[config.mk]
export PLATFORM = ihp-sg13g2
export DESIGN_NAME = vc_arbiter_flat
export DESIGN_NICKNAME = d
export VERILOG_FILES = /design/src/rtl/vc_arbiter_if.sv /design/src/rtl/vc_arbiter.sv /design/src/flat_wrapper.sv
export SDC_FILE = /design/constraint.sdc
export NUM_CORES = 1
export LEC_CHECK = 0
export ABC_AREA = 1
export BUFFER_PORTS_ARGS = -buffer_cell sg13g2_buf_4
export CORE_UTILIZATION = 35
export DETAILED_ROUTE_END_ITERATION = 10
export SYNTH_ARGS = -nofsm -noshare
export SYNTH_HDL_FRONTEND = slang
export SYNTH_SLANG_ARGS = --single-unit
[constraint.sdc]
create_clock -name clk -period 3.34 [get_ports clk]
set_clock_uncertainty 0.15 [all_clocks]
set_input_delay 0 -clock clk [delete_from_list [all_inputs] [get_ports clk]]
set_output_delay 0 -clock clk [all_outputs]
set_load 0.03 [all_outputs]
[src/rtl/vc_arbiter_if.sv]
// Signal bundle between the VC FIFO read side / downstream demux and vc_arbiter.
// Grant counters exist only when VC_ARB_STATS_EN is defined.
interface vc_arbiter_if #(
    parameter int unsigned DataWidth   = 6,
    parameter int unsigned WeightWidth = 4
);
    logic                   init;
    logic [WeightWidth-1:0] weight_in;
    logic                   empty_VC0;
    logic                   empty_VC1;
    logic [DataWidth-1:0]   data_VC0;
    logic [DataWidth-1:0]   data_VC1;
    logic                   almost_full_D0;
    logic                   almost_full_D1;
    logic                   pop_VC0;
    logic                   pop_VC1;
    logic [DataWidth-1:0]   data_out;
    logic                   valid_out;
    logic [1:0]             state_out;
    logic                   idle_out;
`ifdef VC_ARB_STATS_EN
    logic [7:0]             grant_cnt_VC0;
    logic [7:0]             grant_cnt_VC1;
`endif

    modport master (
        output init, weight_in, empty_VC0, empty_VC1, data_VC0, data_VC1,
        output almost_full_D0, almost_full_D1,
        input  pop_VC0, pop_VC1, data_out, valid_out, state_out, idle_out
`ifdef VC_ARB_STATS_EN
        , input grant_cnt_VC0, grant_cnt_VC1
`endif
    );

    modport slave (
        input  init, weight_in, empty_VC0, empty_VC1, data_VC0, data_VC1,
        input  almost_full_D0, almost_full_D1,
        output pop_VC0, pop_VC1, data_out, valid_out, state_out, idle_out
`ifdef VC_ARB_STATS_EN
        , output grant_cnt_VC0, grant_cnt_VC1
`endif
    );
endinterface

[src/rtl/vc_arbiter.sv]
// Weighted round-robin scheduler popping the VC0/VC1 FIFOs (VC0 favoured), 1-cycle output pipe.
// Optional per-VC grant counters are enabled with the VC_ARB_STATS_EN macro.
module vc_arbiter #(
    parameter int unsigned DataWidth   = 6,
    parameter int unsigned WeightWidth = 4
) (
    input  logic         clk,
    input  logic         reset,
    vc_arbiter_if.slave  io_vc
);
    typedef enum logic [1:0] {
        StReset  = 2'd0,
        StInit   = 2'd1,
        StIdle   = 2'd2,
        StActive = 2'd3
    } state_e;

    state_e                 r_state, w_state_next;
    logic [WeightWidth-1:0] r_cnt, w_cnt_next;
    logic [WeightWidth-1:0] r_w;
    logic                   r_vld, r_sel;
    logic [DataWidth-1:0]   r_data, w_data_mux;
    logic                   w_pause, w_can_grant, w_pop0, w_pop1, w_grant;
    logic                   w_any0, w_any1;

    always_comb begin
        w_pause     = io_vc.almost_full_D0 | io_vc.almost_full_D1;
        w_any0      = ~io_vc.empty_VC0;
        w_any1      = ~io_vc.empty_VC1;
        w_can_grant = reset && !io_vc.init && !w_pause &&
                      (r_state == StIdle || r_state == StActive);
        w_pop0      = 1'b0;
        w_pop1      = 1'b0;
        // VC0 wins until it has had w consecutive grants while VC1 is waiting.
        if (w_can_grant) begin
            if (w_any0 && (!w_any1 || r_cnt < r_w)) w_pop0 = 1'b1;
            else if (w_any1)                        w_pop1 = 1'b1;
        end
        w_grant = w_pop0 | w_pop1;

        w_cnt_next = r_cnt;
        if (w_pop0)      w_cnt_next = (r_cnt >= r_w) ? r_w : r_cnt + 1'b1;
        else if (w_pop1) w_cnt_next = '0;

        w_state_next = r_state;
        unique case (r_state)
            StReset:  w_state_next = StInit;
            StInit:   if (!io_vc.init) w_state_next = StIdle;
            StIdle: begin
                if (io_vc.init)   w_state_next = StInit;
                else if (w_grant) w_state_next = StActive;
            end
            StActive: begin
                if (io_vc.init)                        w_state_next = StInit;
                else if (!w_any0 && !w_any1 && !w_grant) w_state_next = StIdle;
            end
            default:  w_state_next = StReset;
        endcase
        if (w_state_next == StInit) w_cnt_next = '0;

        w_data_mux = r_sel ? io_vc.data_VC1 : io_vc.data_VC0;
    end

    always_ff @(posedge clk) begin
        if (!reset) begin
            r_state <= StReset;
            r_cnt   <= '0;
            r_w     <= WeightWidth'(1);
            r_vld   <= 1'b0;
            r_sel   <= 1'b0;
            r_data  <= '0;
        end else begin
            r_state <= w_state_next;
            r_cnt   <= w_cnt_next;
            if (r_state == StInit && io_vc.init) begin
                r_w <= (io_vc.weight_in == '0) ? WeightWidth'(1) : io_vc.weight_in;
            end
            r_vld <= w_grant;
            r_sel <= w_pop1;
            if (r_vld) r_data <= w_data_mux;
        end
    end

    assign io_vc.pop_VC0   = w_pop0;
    assign io_vc.pop_VC1   = w_pop1;
    assign io_vc.valid_out = r_vld;
    assign io_vc.data_out  = r_vld ? w_data_mux : r_data;
    assign io_vc.state_out = r_state;
    assign io_vc.idle_out  = (r_state == StIdle);

`ifdef VC_ARB_STATS_EN
    logic [7:0] r_gcnt0, r_gcnt1;

    always_ff @(posedge clk) begin
        if (!reset || w_state_next == StInit) begin
            r_gcnt0 <= 8'd0;
            r_gcnt1 <= 8'd0;
        end else begin
            if (w_pop0 && r_gcnt0 != 8'hFF) r_gcnt0 <= r_gcnt0 + 8'd1;
            if (w_pop1 && r_gcnt1 != 8'hFF) r_gcnt1 <= r_gcnt1 + 8'd1;
        end
    end

    assign io_vc.grant_cnt_VC0 = r_gcnt0;
    assign io_vc.grant_cnt_VC1 = r_gcnt1;
`endif
endmodule

[src/flat_wrapper.sv]
// flat-port wrapper written by rule: the top's interface ports become plain ports
module vc_arbiter_flat 
#(
    parameter int unsigned DataWidth   = 6,
    parameter int unsigned WeightWidth = 4
)
  (clk, reset, io_vc_init, io_vc_weight_in, io_vc_empty_VC0, io_vc_empty_VC1, io_vc_data_VC0, io_vc_data_VC1, io_vc_almost_full_D0, io_vc_almost_full_D1, io_vc_pop_VC0, io_vc_pop_VC1, io_vc_data_out, io_vc_valid_out, io_vc_state_out, io_vc_idle_out);
  vc_arbiter_if #(.DataWidth(DataWidth), .WeightWidth(WeightWidth)) io_vc_i ();
  input  logic clk;
  input  logic reset;
  input wire logic [$bits(io_vc_i.init)-1:0] io_vc_init;
  input wire logic [$bits(io_vc_i.weight_in)-1:0] io_vc_weight_in;
  input wire logic [$bits(io_vc_i.empty_VC0)-1:0] io_vc_empty_VC0;
  input wire logic [$bits(io_vc_i.empty_VC1)-1:0] io_vc_empty_VC1;
  input wire logic [$bits(io_vc_i.data_VC0)-1:0] io_vc_data_VC0;
  input wire logic [$bits(io_vc_i.data_VC1)-1:0] io_vc_data_VC1;
  input wire logic [$bits(io_vc_i.almost_full_D0)-1:0] io_vc_almost_full_D0;
  input wire logic [$bits(io_vc_i.almost_full_D1)-1:0] io_vc_almost_full_D1;
  output wire logic [$bits(io_vc_i.pop_VC0)-1:0] io_vc_pop_VC0;
  output wire logic [$bits(io_vc_i.pop_VC1)-1:0] io_vc_pop_VC1;
  output wire logic [$bits(io_vc_i.data_out)-1:0] io_vc_data_out;
  output wire logic [$bits(io_vc_i.valid_out)-1:0] io_vc_valid_out;
  output wire logic [$bits(io_vc_i.state_out)-1:0] io_vc_state_out;
  output wire logic [$bits(io_vc_i.idle_out)-1:0] io_vc_idle_out;
  assign io_vc_i.init = io_vc_init;
  assign io_vc_i.weight_in = io_vc_weight_in;
  assign io_vc_i.empty_VC0 = io_vc_empty_VC0;
  assign io_vc_i.empty_VC1 = io_vc_empty_VC1;
  assign io_vc_i.data_VC0 = io_vc_data_VC0;
  assign io_vc_i.data_VC1 = io_vc_data_VC1;
  assign io_vc_i.almost_full_D0 = io_vc_almost_full_D0;
  assign io_vc_i.almost_full_D1 = io_vc_almost_full_D1;
  assign io_vc_pop_VC0 = io_vc_i.pop_VC0;
  assign io_vc_pop_VC1 = io_vc_i.pop_VC1;
  assign io_vc_data_out = io_vc_i.data_out;
  assign io_vc_valid_out = io_vc_i.valid_out;
  assign io_vc_state_out = io_vc_i.state_out;
  assign io_vc_idle_out = io_vc_i.idle_out;
  vc_arbiter #(.DataWidth(DataWidth), .WeightWidth(WeightWidth)) u_core (.clk(clk), .reset(reset), .io_vc(io_vc_i));
endmodule
==> results.yml, run 1 <==
outcome:
  status: "finished clean"
sta:
  max_freq_ghz: 0.635
  rsz0062_at_grt: "no"
  hold_violations: 0
  drv_fanout: 0
  min_period_ns: 1.57
  setup_violations: 0
  fin_crit_sh: 0.471
  worst_pin_slew_ns: 0.336
  relSlewSlack: 0.866
  slew_violations: 0
  finalSetupTns_ns: 0
floorplanning:
  fp.dieW_um: 109
  fp.dieH_um: 109
  dieArea_um2: 11900
  n_tap_cell: 0
  ios: 35
  rows: 19
  core_um2: 5310
  start_util: 0.363
global_route:
  grt_use_metal4: 0
  grt_overflow: 0
  grt_max_degree: 9
  antenna_found_initial: 0
  gr-usage-metal3: 0.0805
  grt_pass1_wl_um: 6930
  busiest_layer: "Metal2"
  grt_util_metal2: 0.141
  first_global_vias: 1175
  track_usage: 0.0534
final_layout:
  drive_gt1_frac: 0.227
  utilization: 0.564
  final_common_cell: "buf_4"
  area_delta_synth_final_pct: 55.5
  layout_common_cells: "buf_4 (39), dlygate4sd3_1 (23), nand2_1 (22)"
  num-fill-cells: 306
  diodes: 0
  register_area_um2: 882
  multi_input_area_um2: 887
  nets: 243
  finalNonFillerCells: 220
detailed_routing:
  dr_wl_metal3_um: 1790
  dr_wl_metal4_um: 50
  drtAntennaViolNets: 0
  drt_wl_total_um: 4110
  num_vias: 1044
  detail_route.wl_per_cell_um: 18.7
  drtPass1Iterations: 4
  wl_metal2_um: 2270
  drc: 0
  drtIter0Drc: 72
  vias_per_cell: 4.75
hold_path:
  hold_path.startpoint: "io_vc_almost_full_D0"
  hold_path.class: "in2reg"
  hold_depth: 6
place:
  dp.cells: 190
  port_buffers: 34
  gp_congestion: 0.547
  dp.final_hpwl_um: 3150
worst_setup_path:
  cp_top_family: "buffers and inverters"
  r2r-start: "u_core.io_vc.state_out[1]$_SDFF_PN0_"
  crit_fanout: 5
  critPathLaunch: "reset"
  crit_buf_inv: 4
  critical_path.cell_chain: "dlygate4sd3_1 > buf_4 > inv_1 > nor4_2 > dlygate4sd3_1 > o21ai_1 > nand2_1 > nor2b_1 > nor2b_1"
  required_ns: 3.26
  cpPeakStageDelay_ns: 0.44
  worstSetupPathDepth: 9
  crit_end: "u_core.r_cnt[0]$_SDFFE_PP0P_"
  r2r_end: "u_core.r_cnt[0]$_SDFFE_PP0P_"
  cpMaxStageDelayCell: "dlygate4sd3_1"
  end_kind: "register"
  reg2reg_setup_slack_ns: 1.85
  crit_arrival_ns: 1.50
  crit_type: "in2reg"
  start_kind: "primary input"
  r2r_cells: 7
power:
  total_power_w: 0.000461
  p_leak_nw: 165
  p_per_area_nw_per_um2: 154
  peakVddDrop_v: 0.00206
logic_synthesis:
  ys_seq_area_frac: 0.458
  synth_top_area_frac: 0.458
  yosysTopAreaCell: "dfrbpq_1"
  synth_seq_cells: 18
  yosysWarnings: 1
  synthCells: 140
  syn_area_per_cell_um2: 13.8
  synth_cell_types: 21
  ys_top_cells_by_area: "dfrbpq_1 (46%), nand2_1 (8.3%), a21oi_1 (7.1%), nor2b_1 (6.6%), inv_1 (5.4%)"
  syn_area_um2: 1930
cts:
  clock_sinks: 18
  cts_tree: "built"
  root_buffer: "buf_4"
  clk_latency_ns: 0.19
  cts_buffers: 5
  clkTransAtPathRegs_ns: 0.04
  cts_buffer_depth: 2
  htreeDepth: 2
job:
  cap_violations: 0
==> flip-flops by register name, summed over array words and instances (netlist names) <==
register	count
u_core.r_data	6
u_core.r_cnt	4
u_core.r_w	4
u_core.io_vc.state_out	2
u_core.io_vc.valid_out	1
u_core.r_sel	1
==> kinds of logic (layout without fill, tap and decap cells) <==
group	after synthesis	in the layout	share of synthesized area
and+or+nand+nor	64	64	0.290
buffers and inverters	25	88	0.0782
AOI/OAI and AO/OA	28	28	0.140
other	1	18	0.00377
xor gates and xnor gates	4	4	0.0301
DFF	18	18	0.458
==> power by group <==
group,switching (W),internal [W]
registers,0.00000351,0.000296
logic,0.0000206,0.0000321
clock network,0.0000523,0.0000568
==> cells in the mapped netlist, drive strengths merged <==
cell / number
nor3: 1
xor2: 3
and2: 7
inv: 22
nor4: 1
nand2: 28
a22oi: 6
nand3: 8
o21ai: 6
nor2b: 14
buf: 3
nor2: 3
dfrbpq: 18
nand2b: 2
xnor2: 1
a21oi: 16
tiehi: 1
==> worst reg2reg max path, stage by stage (launching register included) <==
cell	delay [ns]
dfrbpq_1	0.20
nand2b_1	0.08
nor4_2	0.16
dlygate4sd3_1	0.44
o21ai_1	0.14
nand2_1	0.06
nor2b_1	0.11
nor2b_1	0.04
==> per-layer routing <==
metal	up-vias	share of wire
Metal3	6	0.44
Metal4	0	0.012
Metal1	600	-
Metal2	438	0.55
Metal5	-	0
==> how the worst min path moves through the flow <==
stage	endpoint	slack [ns]
after floorplan	u_core.io_vc.state_out[0]$_SDFF_PN0_	-0.05
after global placement	u_core.r_data[4]$_SDFF_PN0_	0.03
after detailed placement	u_core.r_data[4]$_SDFF_PN0_	0.03
after CTS	u_core.r_cnt[1]$_SDFFE_PP0P_	0.04
after global routing	u_core.r_cnt[2]$_SDFFE_PP0P_	0.07
final	u_core.r_cnt[1]$_SDFFE_PP0P_	0.05
==> per-stage QoR <==
stage	hold WS (ns)	cell area, um^2	setup slack (ns)
2_1_floorplan	-0.0479	2050	2.18
3_3_place_gp	0.0279	2540	2.12
3_5_place_dp	0.0265	2540	2.06
4_1_cts	0.0397	3000	1.78
5_1_grt	0.0736	3000	1.66
6_report	0.0472	3000	1.77
==> final cells by class <==
class	count	share of cell area
clock buffers	5	0.0242
clock inverters	2	0.00363
inverters	22	0.0430
multi-input cells	96	0.296
flip-flops and latches	18	0.294
tie cells	18	0.0436
repair buffers	59	0.295
==> repair_timing <==
action,4_1_cts,5_1_grt
gates resized for setup,0,0
hold endpoints to repair,18,0
hold buffers,23,0
setup buffers,0,0
endpoints found under the setup margin,0,0
Power figures use the tool's default switching activity.
==> run 2: changes to the inputs <==
- clock period: 3.34 -> 1.4 ns (I/O delays scaled with it)
==> results.yml, run 2 (synthesized netlist as in run 1, its figures left out) <==
final_layout:
  num-fill-cells: 312
  register_area_um2: 893
  multi_input_area_um2: 887
  drive_gt1_frac: 0.257
  post-route-cell-area_um2: 3040
  reg.largest.list: "u_core.r_data (6), u_core.r_cnt (4), u_core.r_w (4)"
  nets: 249
  regMostFlops: "u_core.r_data"
  final_common_cell: "buf_4"
  largest_reg_flops: 6
  diodes: 0
  layout_common_cells: "buf_4 (39), nand2_1 (22), dlygate4sd3_1 (22)"
  area_delta_synth_final_pct: 58.0
global_route:
  grt_max_degree: 9
  grt_pass1_wl_um: 7120
  first_global_vias: 1171
  track_usage: 0.0535
  antenna_found_initial: 0
  grt_overflow: 0
cts:
  cts_tree: "built"
  clkTransAtPathRegs_ns: 0.04
  cts_buffers: 5
  htreeDepth: 2
  clk_latency_ns: 0.19
  root_buffer: "buf_4"
  clock_sinks: 18
  cts_buffer_depth: 2
place:
  dp_slack_ns: 0.153
  dp.final_hpwl_um: 3160
  port_buffers: 34
  postPlaceCellArea_um2: 2540
  gp_congestion: 0.547
worst_setup_path:
  crit_type: "reg2reg"
  cp_top_family: "buffers and inverters"
  crit_fanout: 5
  end_kind: "register"
  crit_buf_inv: 1
  start_kind: "register"
  required_ns: 1.33
  cpMaxStageDelayCell: "dlygate4sd3_1"
  cp_common_cell: "nand2_2"
  crit_arrival_ns: 1.25
  cpPeakStageDelay_ns: 0.37
  critical_path.cell_chain: "xor2_1 > nor2_1 > nand2_2 > nand2_2 > nand2_2 > a21oi_1 > dlygate4sd3_1"
detailed_routing:
  drtIter0Drc: 48
  drtAntennaViolNets: 0
  num_vias: 1087
  drtPass1Iterations: 4
  drc: 0
  detail_route.wl_per_cell_um: 18.5
  drt_wl_total_um: 4180
  vias_per_cell: 4.81
sta:
  setup_violations: 0
  fin_crit_sh: 0.944
  slew_violations: 0
  holdWs_ns: 0.0599
  min_period_ns: 1.32
  finalSetupTns_ns: 0
  worst_pin_slew_ns: 0.334
  hold_violations: 0
  setup_slack_ns: 0.0787
  drv_fanout: 0
  max_freq_ghz: 0.757
  relSlewSlack: 0.867
power:
  peakVddDrop_v: 0.00146
  total_power_w: 0.00111
  p_leak_nw: 160
  p_per_area_nw_per_um2: 365
job:
  cap_violations: 0
floorplanning:
  ios: 35
  fp.dieH_um: 109
  n_tap_cell: 0
  core_um2: 5310
  start_util: 0.363
  dieArea_um2: 11900
  rows: 19
  fp.dieW_um: 109
hold_path:
  hold_path.class: "in2reg"
outcome:
  status: "finished clean"
-- run 2: worst paths after layout --
| path | depth (start not counted) | slack (ns) | from | to |
|---|---|---|---|---|
| worst min-delay path | 4 | 0.06 | io_vc_empty_VC1 | u_core.io_vc.valid_out$_SDFF_PN0_ |
| worst min register to register | 2 | 0.18 | u_core.r_w[3]$_SDFFE_PN0P_ | u_core.r_w[3]$_SDFFE_PN0P_ |
| worst max register to register | 7 | 0.08 | u_core.r_cnt[3]$_SDFFE_PP0P_ | u_core.r_sel$_SDFF_PN0_ |
| worst max-delay path | 7 | 0.08 | u_core.r_cnt[3]$_SDFFE_PP0P_ | u_core.r_sel$_SDFF_PN0_ |
-- run 2: area by class of cell --
type	instances	area share
timing repair buffer	65	0.302
sequential	18	0.293
clock inverter	2	0.00358
tie	18	0.0429
inverter	22	0.0429
multi-input combinational	96	0.291
clock buffer	5	0.0238
-- run 2: tightest hold or removal path, cell delays in order --
cell and delay [ns]:
buf_4 0.06, inv_1 0.06, o21ai_1 0.16, inv_1 0.06
-- run 2: through the flow --
stage / utilization / instances
2_1_floorplan: - / 157
3_3_place_gp: 0.478 / 190
3_5_place_dp: 0.478 / 190
4_1_cts: 0.561 / 219
5_1_grt: 0.573 / 226
6_report: 0.573 / 226
-- run 2: layer usage --
layer,wire (um),global-route usage,up-vias
Metal2,2370,0.140,467
Metal4,53,0,0
Metal5,0,0,-
Metal1,-,-,611
Metal3,1760,0.0820,9
-- run 2: what timing repair did --
action	4_1_cts	5_1_grt
hold endpoints to repair	18	0
hold buffers	22	0
setup buffers	0	7
setup endpoints to repair	0	11
gates resized for setup	0	8
-- run 2: power breakdown --
part           switching, W  total, W  internal (W)
logic             0.0000504  0.000129     0.0000782
clock network      0.000129  0.000265      0.000136
registers        0.00000862  0.000716      0.000708
